==> src/rtl/bp_pkg.sv <==
// Types shared by the branch predictor and its training-side resolve queue.
// Default PC width and the queued branch record live here.
package bp_pkg;

    localparam int BP_XLEN = 32;

    typedef struct packed {
        logic               pred;
        logic [BP_XLEN-1:0] alt_pc;
    } brq_entry_t;

endpackage

==> src/rtl/brq_fifo.sv <==
// Circular buffer of branch records with push/pop, flush-clear and squash.
// Registered pointers/count; head is a combinational read of the oldest entry.
module brq_fifo
    import bp_pkg::*;
#(
    parameter  int DEPTH = 4,
    localparam int PTRW  = $clog2(DEPTH)
) (
    input  logic            clk,
    input  logic            rst_n,
    input  logic            i_en,
    input  logic            i_clear,
    input  logic            i_squash,
    input  logic            i_push,
    input  logic            i_pop,
    input  brq_entry_t      i_push_dat,
    output brq_entry_t      o_head_dat,
    output logic [PTRW:0]   o_count,
    output logic            o_full
);

    brq_entry_t        r_mem [DEPTH];
    logic [PTRW-1:0]   r_rd_ptr;
    logic [PTRW-1:0]   r_wr_ptr;
    logic [PTRW:0]     r_count;

    always_ff @(posedge clk or negedge rst_n) begin
        if (!rst_n) begin
            r_rd_ptr <= '0;
            r_wr_ptr <= '0;
            r_count  <= '0;
        end else if (i_en) begin
            if (i_clear) begin
                r_rd_ptr <= '0;
                r_wr_ptr <= '0;
                r_count  <= '0;
            end else if (i_squash) begin
                // Head is consumed by the mispredict; everything younger is wrong-path.
                r_rd_ptr <= r_rd_ptr + 1'b1;
                r_wr_ptr <= r_rd_ptr + 1'b1;
                r_count  <= '0;
            end else begin
                if (i_pop)  r_rd_ptr <= r_rd_ptr + 1'b1;
                if (i_push) r_wr_ptr <= r_wr_ptr + 1'b1;
                r_count <= r_count + (PTRW+1)'(i_push) - (PTRW+1)'(i_pop);
            end
        end
    end

    always_ff @(posedge clk) begin
        if (i_en && i_push && !i_clear && !i_squash) begin
            r_mem[r_wr_ptr] <= i_push_dat;
        end
    end

    assign o_head_dat = r_mem[r_rd_ptr];
    assign o_count    = r_count;
    assign o_full     = (r_count == (PTRW+1)'(DEPTH));

endmodule

==> src/rtl/branch_resolve_queue.sv <==
// Queues fetched branch predictions, compares against execute outcomes, trains the predictor, redirects fetch.
// One-cycle registered outputs; push_ready drops when full. Optional counters under BRQ_STATS_EN.
module branch_resolve_queue
    import bp_pkg::*;
#(
    parameter  int DEPTH = 4,
    parameter  int XLEN  = BP_XLEN,
    localparam int PTRW  = $clog2(DEPTH)
) (
    input  logic             clk,
    input  logic             rst_n,
    input  logic             clk_en,
    input  logic             flush,
    input  logic             push_valid,
    output logic             push_ready,
    input  logic             push_pred,
    input  logic [XLEN-1:0]  push_alt_pc,
    input  logic             resolve_valid,
    input  logic             resolve_taken,
    output logic             feedback_enable,
    output logic             actual_result,
    output logic             mispredict,
    output logic [XLEN-1:0]  redirect_pc,
    output logic [PTRW:0]    occupancy,
    output logic             resolve_err
`ifdef BRQ_STATS_EN
    ,
    output logic [31:0]      stat_resolved,
    output logic [31:0]      stat_mispred
`endif
);

    brq_entry_t      w_head;
    brq_entry_t      w_push_entry;
    logic [PTRW:0]   w_count;
    logic            w_full;
    logic            w_empty;
    logic            w_resolve_hit;
    logic            w_mis;
    logic            w_pop;
    logic            w_push;

    logic            r_fb;
    logic            r_act;
    logic            r_mis;
    logic            r_err;
    logic [XLEN-1:0] r_redir;

    assign w_empty       = (w_count == '0);
    assign w_resolve_hit = resolve_valid && !w_empty && !flush;
    assign w_mis         = w_resolve_hit && (resolve_taken != w_head.pred);
    assign w_pop         = w_resolve_hit && !w_mis;
    // Readiness is taken from the pre-edge count, so a pop while full never makes room this cycle.
    assign w_push        = push_valid && !w_full && !flush && !w_mis;
    assign w_push_entry  = '{pred: push_pred, alt_pc: push_alt_pc};

    brq_fifo #(
        .DEPTH (DEPTH)
    ) u_fifo (
        .clk        (clk),
        .rst_n      (rst_n),
        .i_en       (clk_en),
        .i_clear    (flush),
        .i_squash   (w_mis),
        .i_push     (w_push),
        .i_pop      (w_pop),
        .i_push_dat (w_push_entry),
        .o_head_dat (w_head),
        .o_count    (w_count),
        .o_full     (w_full)
    );

    always_ff @(posedge clk or negedge rst_n) begin
        if (!rst_n) begin
            r_fb    <= 1'b0;
            r_act   <= 1'b0;
            r_mis   <= 1'b0;
            r_err   <= 1'b0;
            r_redir <= '0;
        end else if (clk_en) begin
            r_fb  <= w_resolve_hit;
            r_mis <= w_mis;
            r_err <= resolve_valid && w_empty && !flush;
            if (w_resolve_hit) r_act   <= resolve_taken;
            if (w_mis)         r_redir <= w_head.alt_pc;
        end
    end

    assign push_ready      = !w_full;
    assign occupancy       = w_count;
    assign feedback_enable = r_fb;
    assign actual_result   = r_act;
    assign mispredict      = r_mis;
    assign redirect_pc     = r_redir;
    assign resolve_err     = r_err;

`ifdef BRQ_STATS_EN
    logic [31:0] r_stat_resolved;
    logic [31:0] r_stat_mispred;

    // Counters advance on the same edge that raises their pulse; they saturate rather than wrap.
    always_ff @(posedge clk or negedge rst_n) begin
        if (!rst_n) begin
            r_stat_resolved <= '0;
            r_stat_mispred  <= '0;
        end else if (clk_en) begin
            if (w_resolve_hit && (r_stat_resolved != 32'hFFFF_FFFF))
                r_stat_resolved <= r_stat_resolved + 32'd1;
            if (w_mis && (r_stat_mispred != 32'hFFFF_FFFF))
                r_stat_mispred <= r_stat_mispred + 32'd1;
        end
    end

    assign stat_resolved = r_stat_resolved;
    assign stat_mispred  = r_stat_mispred;
`endif

endmodule
==> config.mk <==
export PLATFORM = asap7
export DESIGN_NAME = branch_resolve_queue
export DESIGN_NICKNAME = d
export VERILOG_FILES = /design/src/rtl/bp_pkg.sv /design/src/rtl/brq_fifo.sv /design/src/rtl/branch_resolve_queue.sv
export SDC_FILE = /design/constraint.sdc
export NUM_CORES = 1
export LEC_CHECK = 0
export ABC_CLOCK_PERIOD_IN_PS = 841
export BUFFER_PORTS_ARGS = -buffer_cell BUFx2_ASAP7_75t_R
export CAP_MARGIN = 20
export CORE_ASPECT_RATIO = 1.25
export CORE_MARGIN = 1.2
export CORE_UTILIZATION = 25
export CORNER = TC
export CTS_CLUSTER_SIZE = 40
export DETAILED_ROUTE_END_ITERATION = 8
export GPL_ROUTABILITY_DRIVEN = 0
export GPL_TIMING_DRIVEN = 0
export PLACE_DENSITY = 0.41
export SETUP_SLACK_MARGIN = 2.0
export SLEW_MARGIN = 15
export SYNTH_ARGS = -nofsm -noshare
export SYNTH_HDL_FRONTEND = slang
export SYNTH_SLANG_ARGS = --single-unit
==> constraint.sdc <==
# times in ps, capacitances in fF
create_clock -name clk -period 841 [get_ports clk]
set_input_delay 126.15 -clock clk [delete_from_list [all_inputs] [get_ports clk]]
set_output_delay 126.15 -clock clk [all_outputs]
set_load 2 [all_outputs]
Word level (Yosys, flattened, before mapping)
Memories as Yosys holds them, arrays and structs flattened.
Cells that the tools add are included.
{"block": "op_classes", "n_addsub": 4, "n_eq_ne": 2, "mux": 10, "n_reduce_logical": 23}
{"op": "logical AND 1 bit", "n": 12}
{"op": "2-to-1 mux 2 bit", "n": 6}
{"op": "AND reduction 2 bit", "n": 4}
{"op": "2-to-1 mux 3 bit", "n": 2}
{"op": "nonzero test 3 bit", "n": 2}
{"op": "adder 2 x 1 -> 2 bit, second input constant", "n": 2}
{"op": "zero test 1 bit", "n": 4}
{"op": "adder 3 x 1 -> 3 bit", "n": 1}
{"op": "== test 3 bit, second input constant", "n": 1}
{"op": "zero test 3 bit", "n": 1}
{"op": "subtractor 3 x 1 -> 3 bit", "n": 1}
{"op": "2-to-1 mux 1 bit", "n": 2}
{"op": "!= test 1 bit", "n": 1}
{"block": "word_totals", "ff_bits": 43, "ram_bits": 132, "inputBits": 40, "out_inout_bits": 40, "wordCells": 48, "mem_count": 1}
{"memory": "u_fifo.r_mem", "depth": 4, "width": 33, "read_ports": 1, "rd_ports_with_merged_regs": 0, "wr": 1, "line": "brq_fifo.sv:22", "rtl": "brq_entry_t r_mem [DEPTH];"}

Depth between registers and ports, before layout
Gate-level depths: netlist (run 1).
{"block": "depth", "depth_word": 12, "depth_mapped": 11, "ltp_nobuf": 7}

Cells and area by module
From an unflattened synthesis (run 1), not the netlist that was laid out.
{"block": "hier_totals", "cells_unflattened": 869, "area_unflattened_um2": 117.150}
{"module": "brq_fifo", "instances": 1, "cells_per_inst": 705, "area_per_inst_um2": 93.152, "seq_area_each_um2": 41.145}
{"module": "branch_resolve_queue", "instances": 1, "cells_per_inst": 164, "area_per_inst_um2": 23.999, "seq_area_each_um2": 13.647}

Worst setup path after synthesis (run 1)
No wires, ideal clock.
{"block": "synth_path", "kind": "input to register", "from": "input flush", "to": "memory u_fifo.r_mem[0][10] (netlist name)", "setup_ps": 17.5, "arrival_ps": 379.4, "t_required_ps": 823.5, "slack_ps": 444.1, "stages": 10, "n_path_buf": 4, "cell_sequence": "INVx2 > OA211x2 > BUFx3 > OA31x2 > BUFx6f > OR4x1 > BUFx6f > BUFx6f > NAND2x1 > OA21x2"}
{"block": "synth_between", "elab_chain_len": 10, "elab_cells_between_ends": 11, "classes_between": "2 x mux; 9 x reduce/logical"}
{"element": "start, declared", "line": "branch_resolve_queue.sv:13", "rtl": "input logic flush,"}
{"element": "zero test 1 bit (*)", "line": "brq_fifo.sv:51, branch_resolve_queue.sv:50, branch_resolve_queue.sv:54"}
{"element": "logical AND 1 bit", "line": "branch_resolve_queue.sv:50", "rtl": "assign w_resolve_hit = resolve_valid && !w_empty && !flush;"}
{"element": "logical AND 1 bit", "line": "branch_resolve_queue.sv:51", "rtl": "assign w_mis = w_resolve_hit && (resolve_taken != w_head.pred);"}
{"element": "zero test 1 bit", "line": "brq_fifo.sv:51, branch_resolve_queue.sv:54"}
{"element": "logical AND 1 bit", "line": "branch_resolve_queue.sv:54", "rtl": "assign w_push = push_valid && !w_full && !flush && !w_mis;"}
{"element": "logical AND 1 bit (2 in series)", "line": "brq_fifo.sv:51", "rtl": "if (i_en && i_push && !i_clear && !i_squash) begin"}
{"element": "logical AND 1 bit (*)", "line": "brq_fifo.sv:51"}
{"element": "2-to-1 mux 1 bit (*)", "line": "brq_fifo.sv:51"}
{"element": "2-to-1 mux 1 bit (not written as such) (*)", "line": "brq_fifo.sv:52", "rtl": "r_mem[r_wr_ptr] <= i_push_dat;"}
{"element": "end, declared", "line": "brq_fifo.sv:22"}
Mark *: on every way between the ends. The rest lies on a longest branch, timed or not.

Worst setup path in the final report (run 1)
{"block": "layout_path", "from": "register u_fifo.r_count[1], in the netlist u_fifo.o_count[1]", "to": "output push_ready"}
{"block": "layout_between", "elab_chain_len": 2}
{"element": "start, declared", "line": "brq_fifo.sv:25", "rtl": "logic [PTRW:0] r_count;"}
{"element": "start signal, assigned", "line": "brq_fifo.sv:45", "rtl": "r_count <= r_count + (PTRW+1)'(i_push) - (PTRW+1)'(i_pop);"}
{"element": "== test 3 bit", "line": "brq_fifo.sv:58", "rtl": "assign o_full = (r_count == (PTRW+1)'(DEPTH));"}
{"element": "zero test 1 bit", "line": "branch_resolve_queue.sv:89", "rtl": "assign push_ready = !w_full;"}
{"element": "end, declared", "line": "branch_resolve_queue.sv:15", "rtl": "output logic push_ready,"}
Every way passes these cells.

==> results of run 1 <==
==> power by group <==
| group | internal, mW | switching [mW] | total (mW) |
|---|---|---|---|
| combinational | 0.236 | 0.196 | 0.432 |
| clock | 0.196 | 0.114 | 0.311 |
| sequential | 0.443 | 0.0746 | 0.518 |
==> metal layers <==
metal,GRT usage [%],up-vias,share of wire (%)
M6,0,0,0
M4,1.52,63,5.2
M2,14.8,4440,43
M7,0,-,0
M5,2.22,0,3.6
M1,-,3098,-
M3,12.4,244,48
==> sequential cells by signal, indices dropped and copies added, names as in the netlist <==
signal	count
actual_result	1
feedback_enable	1
mispredict	1
redirect_pc	32
resolve_err	1
u_fifo.o_count	3
u_fifo.r_mem	132
u_fifo.r_rd_ptr	2
u_fifo.r_wr_ptr	2
==> worst paths after layout <==
check / start / end / cells after the start
min in group asynchronous: rst_n / redirect_pc[30] / 1
worst max register to register: u_fifo.o_count[1] / u_fifo.r_mem[2][23] / 9
worst min register to register: u_fifo.r_mem[1][32] / u_fifo.r_mem[1][32] / 1
worst max-delay path: u_fifo.o_count[1] / push_ready / 4
max in group asynchronous: rst_n / redirect_pc[13] / 1
worst min-delay path: u_fifo.r_mem[1][32] / u_fifo.r_mem[1][32] / 1
==> synth_stat cells (3+ instances only) <==
| master | number |
|---|---|
| OA211x2 | 66 |
| DFFASRHQNx1 | 43 |
| AO21x1 | 74 |
| BUFx3 | 11 |
| AOI21x1 | 3 |
| AO32x1 | 3 |
| OAI21x1 | 9 |
| OR2x2 | 6 |
| OR4x1 | 4 |
| NAND2x1 | 138 |
| OR3x1 | 35 |
| AND2x2 | 5 |
| DFFHQNx1 | 132 |
| BUFx2 | 45 |
| INVx1 | 108 |
| BUFx6f | 3 |
| NOR2x1 | 68 |
| AND3x1 | 5 |
| OA21x2 | 100 |
| AND4x1 | 4 |
| NOR3x1 | 3 |
==> cells by family after synthesis <==
kind of cell	synth area share, %
DFF	47.4
other	0.0379
buffers and inverters	8.29
AOI/OAI and AO/OA	23.2
and+or+nand+nor	20.8
xor gates and xnor gates	0.278
==> worst reg2reg max path, delay by kind of cell (launching register included) <==
kind / cells / stage delay, ps
buf+inv: 3 / 109
simple gates: 3 / 96
compound gates: 3 / 96
flops: 1 / 86
==> stage by stage <==
stage / cells / instance area [µm²] / hold WS, ps / util [%] / power (mW)
finish: 1204 / 138 / 52.7 / 30.2 / 1.26
global route: 1204 / 138 / 55.3 / 30.2 / 1.31
CTS: 1204 / 138 / 53.0 / 30.2 / 1.27
detailed placement: 1172 / 128 / 53.0 / 28.2 / 0.962
global placement: 1172 / 128 / 52.4 / 28.2 / 0.961
floorplan: 917 / 117 / 49.4 / - / 0.879
==> area by class of cell <==
cell class | instances | area (µm²) | area share, %
Multi-Input combinational cell | 530 | 51.1 | 37.1
Sequential cell | 175 | 54.8 | 39.8
Clock buffer | 24 | 7.45 | 5.41
Tap cell | 176 | 5.13 | 3.73
Clock inverter | 8 | 1.90 | 1.38
Inverter | 109 | 4.78 | 3.48
Buffer | 60 | 4.80 | 3.49
Tie cell | 43 | 1.88 | 1.37
Timing Repair Buffer | 79 | 5.76 | 4.19
==> impl_metrics.tcl, run 1 <==
set metrics [dict create \
    nNetsFinal 1055 \
    async_flop_share_pct 24.6 \
    power-per-cell-area_nw_per_um2 9160 \
    core-area_um2 455 \
    netlist_area_um2 116 \
    startpoint_type "register" \
    fin_tns_setup_ps 0 \
    num_rows 88 \
    cap_violations 0 \
    initial_core_util_pct 25.4 \
    wl_m4_um 153 \
    firstDrtPassIters 4 \
    cp.buffers_inverters 2 \
    hold_violations 0 \
    first_iter_violations 120 \
    grt_max_degree 44 \
    ios 80 \
    cts_tree "built" \
    grt_first_pass_wirelength_mm 4.37 \
    layout_min_cycle_time_ps 403 \
    ys_types 31 \
    max_stage_delay_ps 87 \
    yosys.area.top_type_share_pct 33.3 \
    status "finished, final reports clean" \
    final_common_cell "NAND2x1" \
    dr_wl_m3_mm 1.41 \
    synth-seq-cells 175 \
    reg2reg_setup_slack_ps 440 \
    ys_seq_area_share_pct 47.4 \
    cp.arrival_ps 277 \
    cts_sinks 175 \
    relSlewSlack_pct 30.2 \
    areaGrowthSynthToFinish_pct 19.1 \
    crit_family "flip-flops" \
    mostFrequentLayoutCells "138 x NAND2x1, 132 x DFFHQNx1, 125 x BUFx2, 108 x INVx1, 100 x OA21x2" \
    syn_avg_cell_area_um2 0.132 \
    yosysWarnings 1 \
    hold_path.class "register to register" \
    crit_path_end_kind "primary output" \
    syn_inst 875 \
    vdd_drop_max_v 0.00232 \
    setup_slack_ps 438 \
    critPathKind "register to primary output" \
    synth_area_leaders "DFFHQNx1 33%, DFFASRHQNx1 14%, NAND2x1 10%, OA21x2 8.8%, OA211x2 6.7%" \
    clkTransAtPathRegs_ps 14 \
    path_common_cell "BUFx2" \
    leakagePower_nw 112 \
    num-fill-cells 2142 \
    postCtsHoldBufs 0 \
    dieArea_um2 572 \
    fin_crit_sh_pct 48.0 \
    cts-buffers-inserted 17 \
    htree_num_levels 4 \
    vias 7845 \
    path_cells "NAND2x2, OR2x2, BUFx2, BUFx2" \
    crit_required_ps 715 \
    crit_slowest_cell "DFFASRHQNx1" \
    worstMarginPinSlew_ps 223 \
    layout-drive-gt1-share_pct 34.4 \
    antenna_cells 0 \
    wl_per_cell_um 2.45 \
    yosys_most_used_dff "DFFHQNx1" \
    cts_setup_buffers 0 \
    rsz0062_at_grt "false" \
    synth_area_leader_cell "DFFHQNx1" \
    finClkSkew_ps 7.28 \
    die_w_um 21.6 \
    overflow 0 \
    insertion_delay_ps 83 \
    cts_buffer_depth 2 \
    max_clock_freq_ghz 2.48 \
    drc_errors 0 \
    slew_violations 0 \
    setup_viol 0 \
    wirelength_mm 2.95 \
    root_buffer "BUFx8" \
    avgViaCountPerCell 6.52 \
    grt_use_total_pct 6.35 \
    die_y_um 26.4 \
    cp_max_fo 7 \
    final_antenna_net_count 0 \
    ctsResizeCount 0 \
    grt_pass1_vias 7239 \
    dp_slack_ps 381 \
    wl_m2_mm 1.27 \
    port-buffer-count 79 \
    hpwl_mm 2.07 \
]
Power figures use the tool's default switching activity.
==> run 2: changes to the inputs <==
--- a/config.mk
+++ b/config.mk
@@ -5,7 +5,8 @@
 export SDC_FILE = /design/constraint.sdc
 export NUM_CORES = 1
 export LEC_CHECK = 0
-export ABC_CLOCK_PERIOD_IN_PS = 841
+export ABC_AREA = 1
+export ABC_CLOCK_PERIOD_IN_PS = 410
 export BUFFER_PORTS_ARGS = -buffer_cell BUFx2_ASAP7_75t_R
 export CAP_MARGIN = 20
 export CORE_ASPECT_RATIO = 1.25
==> constraint.sdc (replaced) <==
# times in ps, capacitances in fF
create_clock -name clk -period 410 [get_ports clk]
set_input_delay 61.5 -clock clk [delete_from_list [all_inputs] [get_ports clk]]
set_output_delay 61.5 -clock clk [all_outputs]
set_load 2 [all_outputs]
==> run 2 against run 1 <==
- clock-buffer cell count is the same
- critical path type is now register to register
- critical path depth increased by 7
- combinational power up 150%
- sequential power up 110%
- largest power group unchanged
- cell count grew 15%
- global-route usage up 0.057 points
- sequential share of layout area down 5.9 points
- first-iteration DRC count down 17%
- utilization shrank 1.1 points
==> impl_metrics.tcl, run 2 <==
set metrics [dict create \
    finClkSkew_ps 6.66 \
    drc_errors 0 \
    final_antenna_net_count 0 \
    dr_wl_m3_mm 1.80 \
    areaGrowthSynthToFinish_pct 14.3 \
    critPathKind "register to register" \
    reg2reg_setup_slack_ps 20 \
    path_common_cell "OAI21x1" \
    relSlewSlack_pct 71.8 \
    core-area_um2 554 \
    crit_path_end_kind "register" \
    cts-buffers-inserted 17 \
    first_iter_violations 100 \
    initial_core_util_pct 25.5 \
    power-per-cell-area_nw_per_um2 17300 \
    status "finished, final reports clean" \
    fin_crit_sh_pct 95.1 \
    synthTopCellsByCount "296 x AO21x1, 183 x NAND2x1, 132 x DFFHQNx1, 132 x NAND3x1, 77 x BUFx2" \
    rsz0062_at_grt "true" \
    intPower_mw 1.84 \
    startpoint_type "register" \
    yosysMostFrequentCell "AO21x1" \
    overflow 0 \
    avgViaCountPerCell 6.71 \
    insertion_delay_ps 81 \
    cp.buffers_inverters 3 \
    yosys.area.top_type_share_pct 27.3 \
    combPwrFrac_pct 38.0 \
    max_clock_freq_ghz 2.56 \
    crit_slowest_cell "DFFASRHQNx1" \
    fin_tns_setup_ps 0 \
    fin_cells 1380 \
    worstMarginPinSlew_ps 90.2 \
    dp_slack_ps 1.22 \
    synth_area_leaders "DFFHQNx1 27%, AO21x1 18%, NAND3x1 15%, DFFASRHQNx1 12%, NAND2x1 11%" \
    htree_num_levels 4 \
    root_buffer "BUFx8" \
    die_y_um 29.0 \
    final_core_utilization_pct 29.1 \
    grt_pass1_vias 8591 \
    async_flop_share_pct 24.6 \
    firstDrtPassIters 4 \
    clkTransAtPathRegs_ps 14 \
    wl_m4_um 192 \
    nNetsFinal 1213 \
    largest_register_ffs 132 \
    layout_min_cycle_time_ps 390 \
    crit_family "buffers and inverters" \
    wl_per_cell_um 2.62 \
    syn_avg_cell_area_um2 0.134 \
    antenna_cells 0 \
    swShare_pct 34.0 \
    setup_slack_ps 19.9 \
    dp_cells 1338 \
    p_clk_share_pct 22.6 \
    cts_tree "built" \
    ios 80 \
    yosysWarnings 1 \
    num-fill-cells 2573 \
    ys_types 22 \
    num_rows 97 \
    path_cells "BUFx3, OAI21x1, NOR2x1, OAI21x1, NAND2x1, OAI21x1, NOR3x2, BUFx6f, BUFx6f, AO21x1, NAND2x1" \
    largest_register "u_fifo.r_mem" \
    wirelength_mm 3.61 \
    grt_first_pass_wirelength_mm 5.27 \
    dieArea_um2 685 \
    slew_violations 0 \
    hpwl_mm 2.66 \
    vdd_drop_max_v 0.00430 \
    final_common_cell "AO21x1" \
    leakagePower_nw 124 \
    syn_inst 1057 \
    cts_buffer_depth 2 \
    setup_viol 0 \
    grt_use_total_pct 6.40 \
    die_w_um 23.7 \
    vias 9255 \
    cp_max_fo 10 \
    grt_max_degree 44 \
    cp.arrival_ps 455 \
    cts_sinks 175 \
    mostFrequentLayoutCells "296 x AO21x1, 183 x NAND2x1, 132 x NAND3x1, 132 x DFFHQNx1, 122 x BUFx2" \
    hold_violations 0 \
    crit_required_ps 475 \
    max_stage_delay_ps 80 \
    yosys_most_used_dff "DFFHQNx1" \
    seqPwrFrac_pct 39.4 \
    hold_path.class "input pin to asynchronous set/reset pin" \
    switchingPower_uw 950 \
    port-buffer-count 45 \
    synth_area_leader_cell "DFFHQNx1" \
    synth-seq-cells 175 \
    ys_seq_area_share_pct 38.8 \
    cap_violations 0 \
    wl_m2_mm 1.53 \
    netlist_area_um2 141 \
    layout-drive-gt1-share_pct 18.7 \
]
==> run 2: final timing paths <==
kind                                         start             endpoint  depth (start not counted)
worst min register to register     feedback_enable      feedback_enable                          1
max in group asynchronous                    rst_n        actual_result                          4
worst max register to register  u_fifo.r_rd_ptr[0]  u_fifo.r_mem[3][11]                         11
min in group clk                   push_alt_pc[25]  u_fifo.r_mem[3][25]                          3
worst max-delay path            u_fifo.r_rd_ptr[0]  u_fifo.r_mem[3][11]                         11
worst min-delay path                         rst_n      redirect_pc[18]                          3
==> run 2: routing by layer <==
layer	part of all wire, %	global-route usage [%]	up-vias
M1	-	-	3657
M4	5.3	1.75	56
M5	2.4	1.57	0
M6	0	0	0
M3	50	13.4	300
M7	0	0	-
M2	42	14.4	5242
==> run 2: power groups by stage <==
stage / clock network [mW] / logic (mW) / registers (mW)
global placement: 0 / 1.07 / 1.12
CTS: 0.643 / 1.07 / 1.10
floorplan: 0 / 0.891 / 1.10
detailed placement: 0 / 1.07 / 1.12
finish: 0.632 / 1.06 / 1.10
global route: 0.658 / 1.13 / 1.12
==> run 2: what timing repair did <==
item                                    4_1_cts  5_1_grt
pin swaps                                     0        1
resized for setup                             1        3
endpoints found under the setup margin       10      156
endpoints found under the hold margin         1       10
setup buffers                                 0        5
hold buffers                                  1        2
==> run 2: cell type report <==
class                   count  area (µm²)  area share [%]
clock buffers              24        7.51            4.65
plain buffers             121        11.4            7.04
multi-input cells         703        72.5            44.9
well taps                 194        5.66            3.51
tie cells                  43        1.88            1.17
inverters                  57        2.52            1.56
clock inverters             8       0.685           0.425
repair buffers             55        4.46            2.76
flip-flops and latches    175        54.8            34.0
==> run 2: worst min-delay path: cells and delay by family <==
family / cells / cell delay, ps
buffers and inverters: 3 / 55
==> run 2: logic make-up after synthesis <==
group | share of synthesized area [%]
other | 0.0310
and+or+nand+nor | 30.0
buffers and inverters | 9.79
AOI/OAI and AO/OA | 21.0
xor gates and xnor gates | 0.454
DFF | 38.8
==> run 2: stage by stage <==
stage                     hold WS [ps]  instance area [µm²]  power, mW
after floorplan                   40.3                  143       1.99
after global placement            57.3                  152       2.18
after detailed placement          57.6                  152       2.18
after CTS                         11.6                  160       2.82
after global routing              7.30                  161       2.90
final                             10.1                  161       2.79
==> run 3: changes to the inputs <==
--- a/config.mk
+++ b/config.mk
@@ -6,7 +6,7 @@
 export NUM_CORES = 1
 export LEC_CHECK = 0
 export ABC_AREA = 1
-export ABC_CLOCK_PERIOD_IN_PS = 410
+export ABC_CLOCK_PERIOD_IN_PS = 390
 export BUFFER_PORTS_ARGS = -buffer_cell BUFx2_ASAP7_75t_R
 export CAP_MARGIN = 20
 export CORE_ASPECT_RATIO = 1.25
==> constraint.sdc (replaced) <==
# times in ps, capacitances in fF
create_clock -name clk -period 390 [get_ports clk]
set_input_delay 58.5 -clock clk [delete_from_list [all_inputs] [get_ports clk]]
set_output_delay 58.5 -clock clk [all_outputs]
set_load 2 [all_outputs]
==> run 3 against run 2 <==
- clock power increased by 5.2%
- critical path depth did not move
- register-to-register slack lost 2 ps
- worst hold slack lost 3.0 ps
- flip-flop and latch count unchanged
- maximum frequency rose by 4.8%
- via count down 0.40%
- worst setup slack worse by 2.0 ps
- sequential power is 5% higher
- cell count is 0.14% lower
- critical path type unchanged
==> impl_metrics.tcl, run 3 (same netlist as run 2, synthesis figures left out) <==
set metrics [dict create \
    insertion_delay_ps 81 \
    core-area_um2 554 \
    cts_sinks 175 \
    root_buffer "BUFx8" \
    design_area_um2 161 \
    firstDrtPassIters 4 \
    relSlewSlack_pct 72.1 \
    port-buffer-count 45 \
    layout-drive-gt1-share_pct 18.6 \
    cts_tree "built" \
    critPathKind "register to register" \
    mostFrequentLayoutCells "296 x AO21x1, 183 x NAND2x1, 132 x NAND3x1, 132 x DFFHQNx1, 122 x BUFx2" \
    antenna_cells 0 \
    finClkSkew_ps 6.64 \
    grt_use_total_pct 6.41 \
    swShare_pct 34.0 \
    avgViaCountPerCell 6.69 \
    timing.rr.end "u_fifo.r_mem[2][15]" \
    final_common_cell "AO21x1" \
    leakagePower_nw 125 \
    first_iter_violations 98 \
    vias 9218 \
    crit-reg2reg-launch "u_fifo.r_rd_ptr[0]" \
    cts_buffer_depth 2 \
    combPwrFrac_pct 38.0 \
    hold_violations 0 \
    hpwl_mm 2.66 \
    cp_max_fo 10 \
    rsz0062_at_grt "true" \
    dp_slack_ps -18.8 \
    total_power_mw 2.93 \
    wirelength_mm 3.62 \
    fin_cells 1378 \
    worstMarginPinSlew_ps 89.2 \
    areaGrowthSynthToFinish_pct 14.4 \
    dp_cells 1338 \
    setup_slack_ps 17.8 \
    startpoint_type "register" \
    status "finished, final reports clean" \
    grt_max_degree 44 \
    slew_violations 0 \
    overflow 0 \
    crit_required_ps 454 \
    hold_path.class "input pin to asynchronous set/reset pin" \
    final_antenna_net_count 0 \
    drc_errors 0 \
    largest_register_ffs 132 \
    crit_path_end_kind "register" \
    grt_pass1_vias 8606 \
    r2r_cells 11 \
    switchingPower_uw 998 \
    power-per-cell-area_nw_per_um2 18200 \
    cts-buffers-inserted 17 \
    ios 80 \
    wl_per_cell_um 2.62 \
    vdd_drop_max_v 0.00453 \
    num_rows 97 \
    dieArea_um2 685 \
    fin_tns_setup_ps 0 \
    initial_core_util_pct 25.5 \
    clkTransAtPathRegs_ps 14 \
    die_w_um 23.7 \
    cap_violations 0 \
    max_clock_freq_ghz 2.69 \
    seqPwrFrac_pct 39.4 \
    p_clk_share_pct 22.6 \
    layout_min_cycle_time_ps 372 \
    final_core_utilization_pct 29.1 \
    intPower_mw 1.94 \
    die_y_um 29.0 \
    hold_ws_ps 7.13 \
    fin_crit_sh_pct 95.4 \
    setup_viol 0 \
    htree_num_levels 4 \
    grt_first_pass_wirelength_mm 5.28 \
    nNetsFinal 1211 \
    reg2reg_setup_slack_ps 18 \
    cp.arrival_ps 437 \
    largest_register "u_fifo.r_mem" \
    post_dp_cell_area_um2 152 \
]
run 3: how the worst max path moves through the flow:
| stage | depth (start not counted) | endpoint | slack (ps) | start |
|---|---|---|---|---|
| 6_report | 11 | u_fifo.r_mem[2][15] | 18 | u_fifo.r_rd_ptr[0] |
| 5_1_grt | 12 | u_fifo.r_mem[1][15] | -0.02 | u_fifo.r_rd_ptr[0] |
| 4_1_cts | 11 | redirect_pc[25] | 11 | u_fifo.r_rd_ptr[0] |
| 3_5_place_dp | 10 | redirect_pc[27] | -19 | u_fifo.r_rd_ptr[0] |
| 3_3_place_gp | 10 | redirect_pc[31] | -21 | u_fifo.r_rd_ptr[0] |
| 2_1_floorplan | 11 | u_fifo.r_mem[3][32] | 36 | u_fifo.r_rd_ptr[0] |
run 3: what timing repair did:
item / 4_1_cts / 5_1_grt
setup endpoints to repair: 157 / 113
resized for setup: 4 / 7
setup buffers: 2 / 0
endpoints found under the hold margin: 1 / 10
pin swaps: 1 / 1
hold buffers: 1 / 2
gates cloned: 0 / 1
run 3: per-layer routing:
layer / routed length [µm] / track usage [%] / up-vias
M1: - / - / 3653
M2: 1530 / 14.4 / 5204
M3: 1810 / 13.4 / 301
M4: 192 / 1.75 / 58
M5: 88 / 1.57 / 2
M6: 0 / 0 / 0
M7: 0 / 0 / -
run 3: worst max-delay path: stages, from the launching register on:
cell,delay (ps)
DFFASRHQNx1,78
BUFx4f,39
OAI21x1,18
NOR2x1,15
OAI21x1,20
NAND2x1,21
OAI21x1,28
NOR3x2,29
BUFx4f,37
BUFx6f,25
AO21x1,26
NAND2x1,11
run 3: cell type report:
type,instances,area [µm²]
multi-input combinational,703,72.5
tie,43,1.88
clock buffer,24,7.51
tap,194,5.66
inverter,57,2.52
sequential,175,54.8
fill,2561,393
timing repair buffer,53,4.32
clock inverter,8,0.685
buffer,121,11.6
run 3: power groups by stage:
stage	logic [mW]	clock network [mW]	registers, mW
floorplan	0.936	0	1.15
global placement	1.12	0	1.17
global route	1.18	0.692	1.17
detailed placement	1.12	0	1.18
finish	1.12	0.665	1.16
CTS	1.13	0.676	1.16
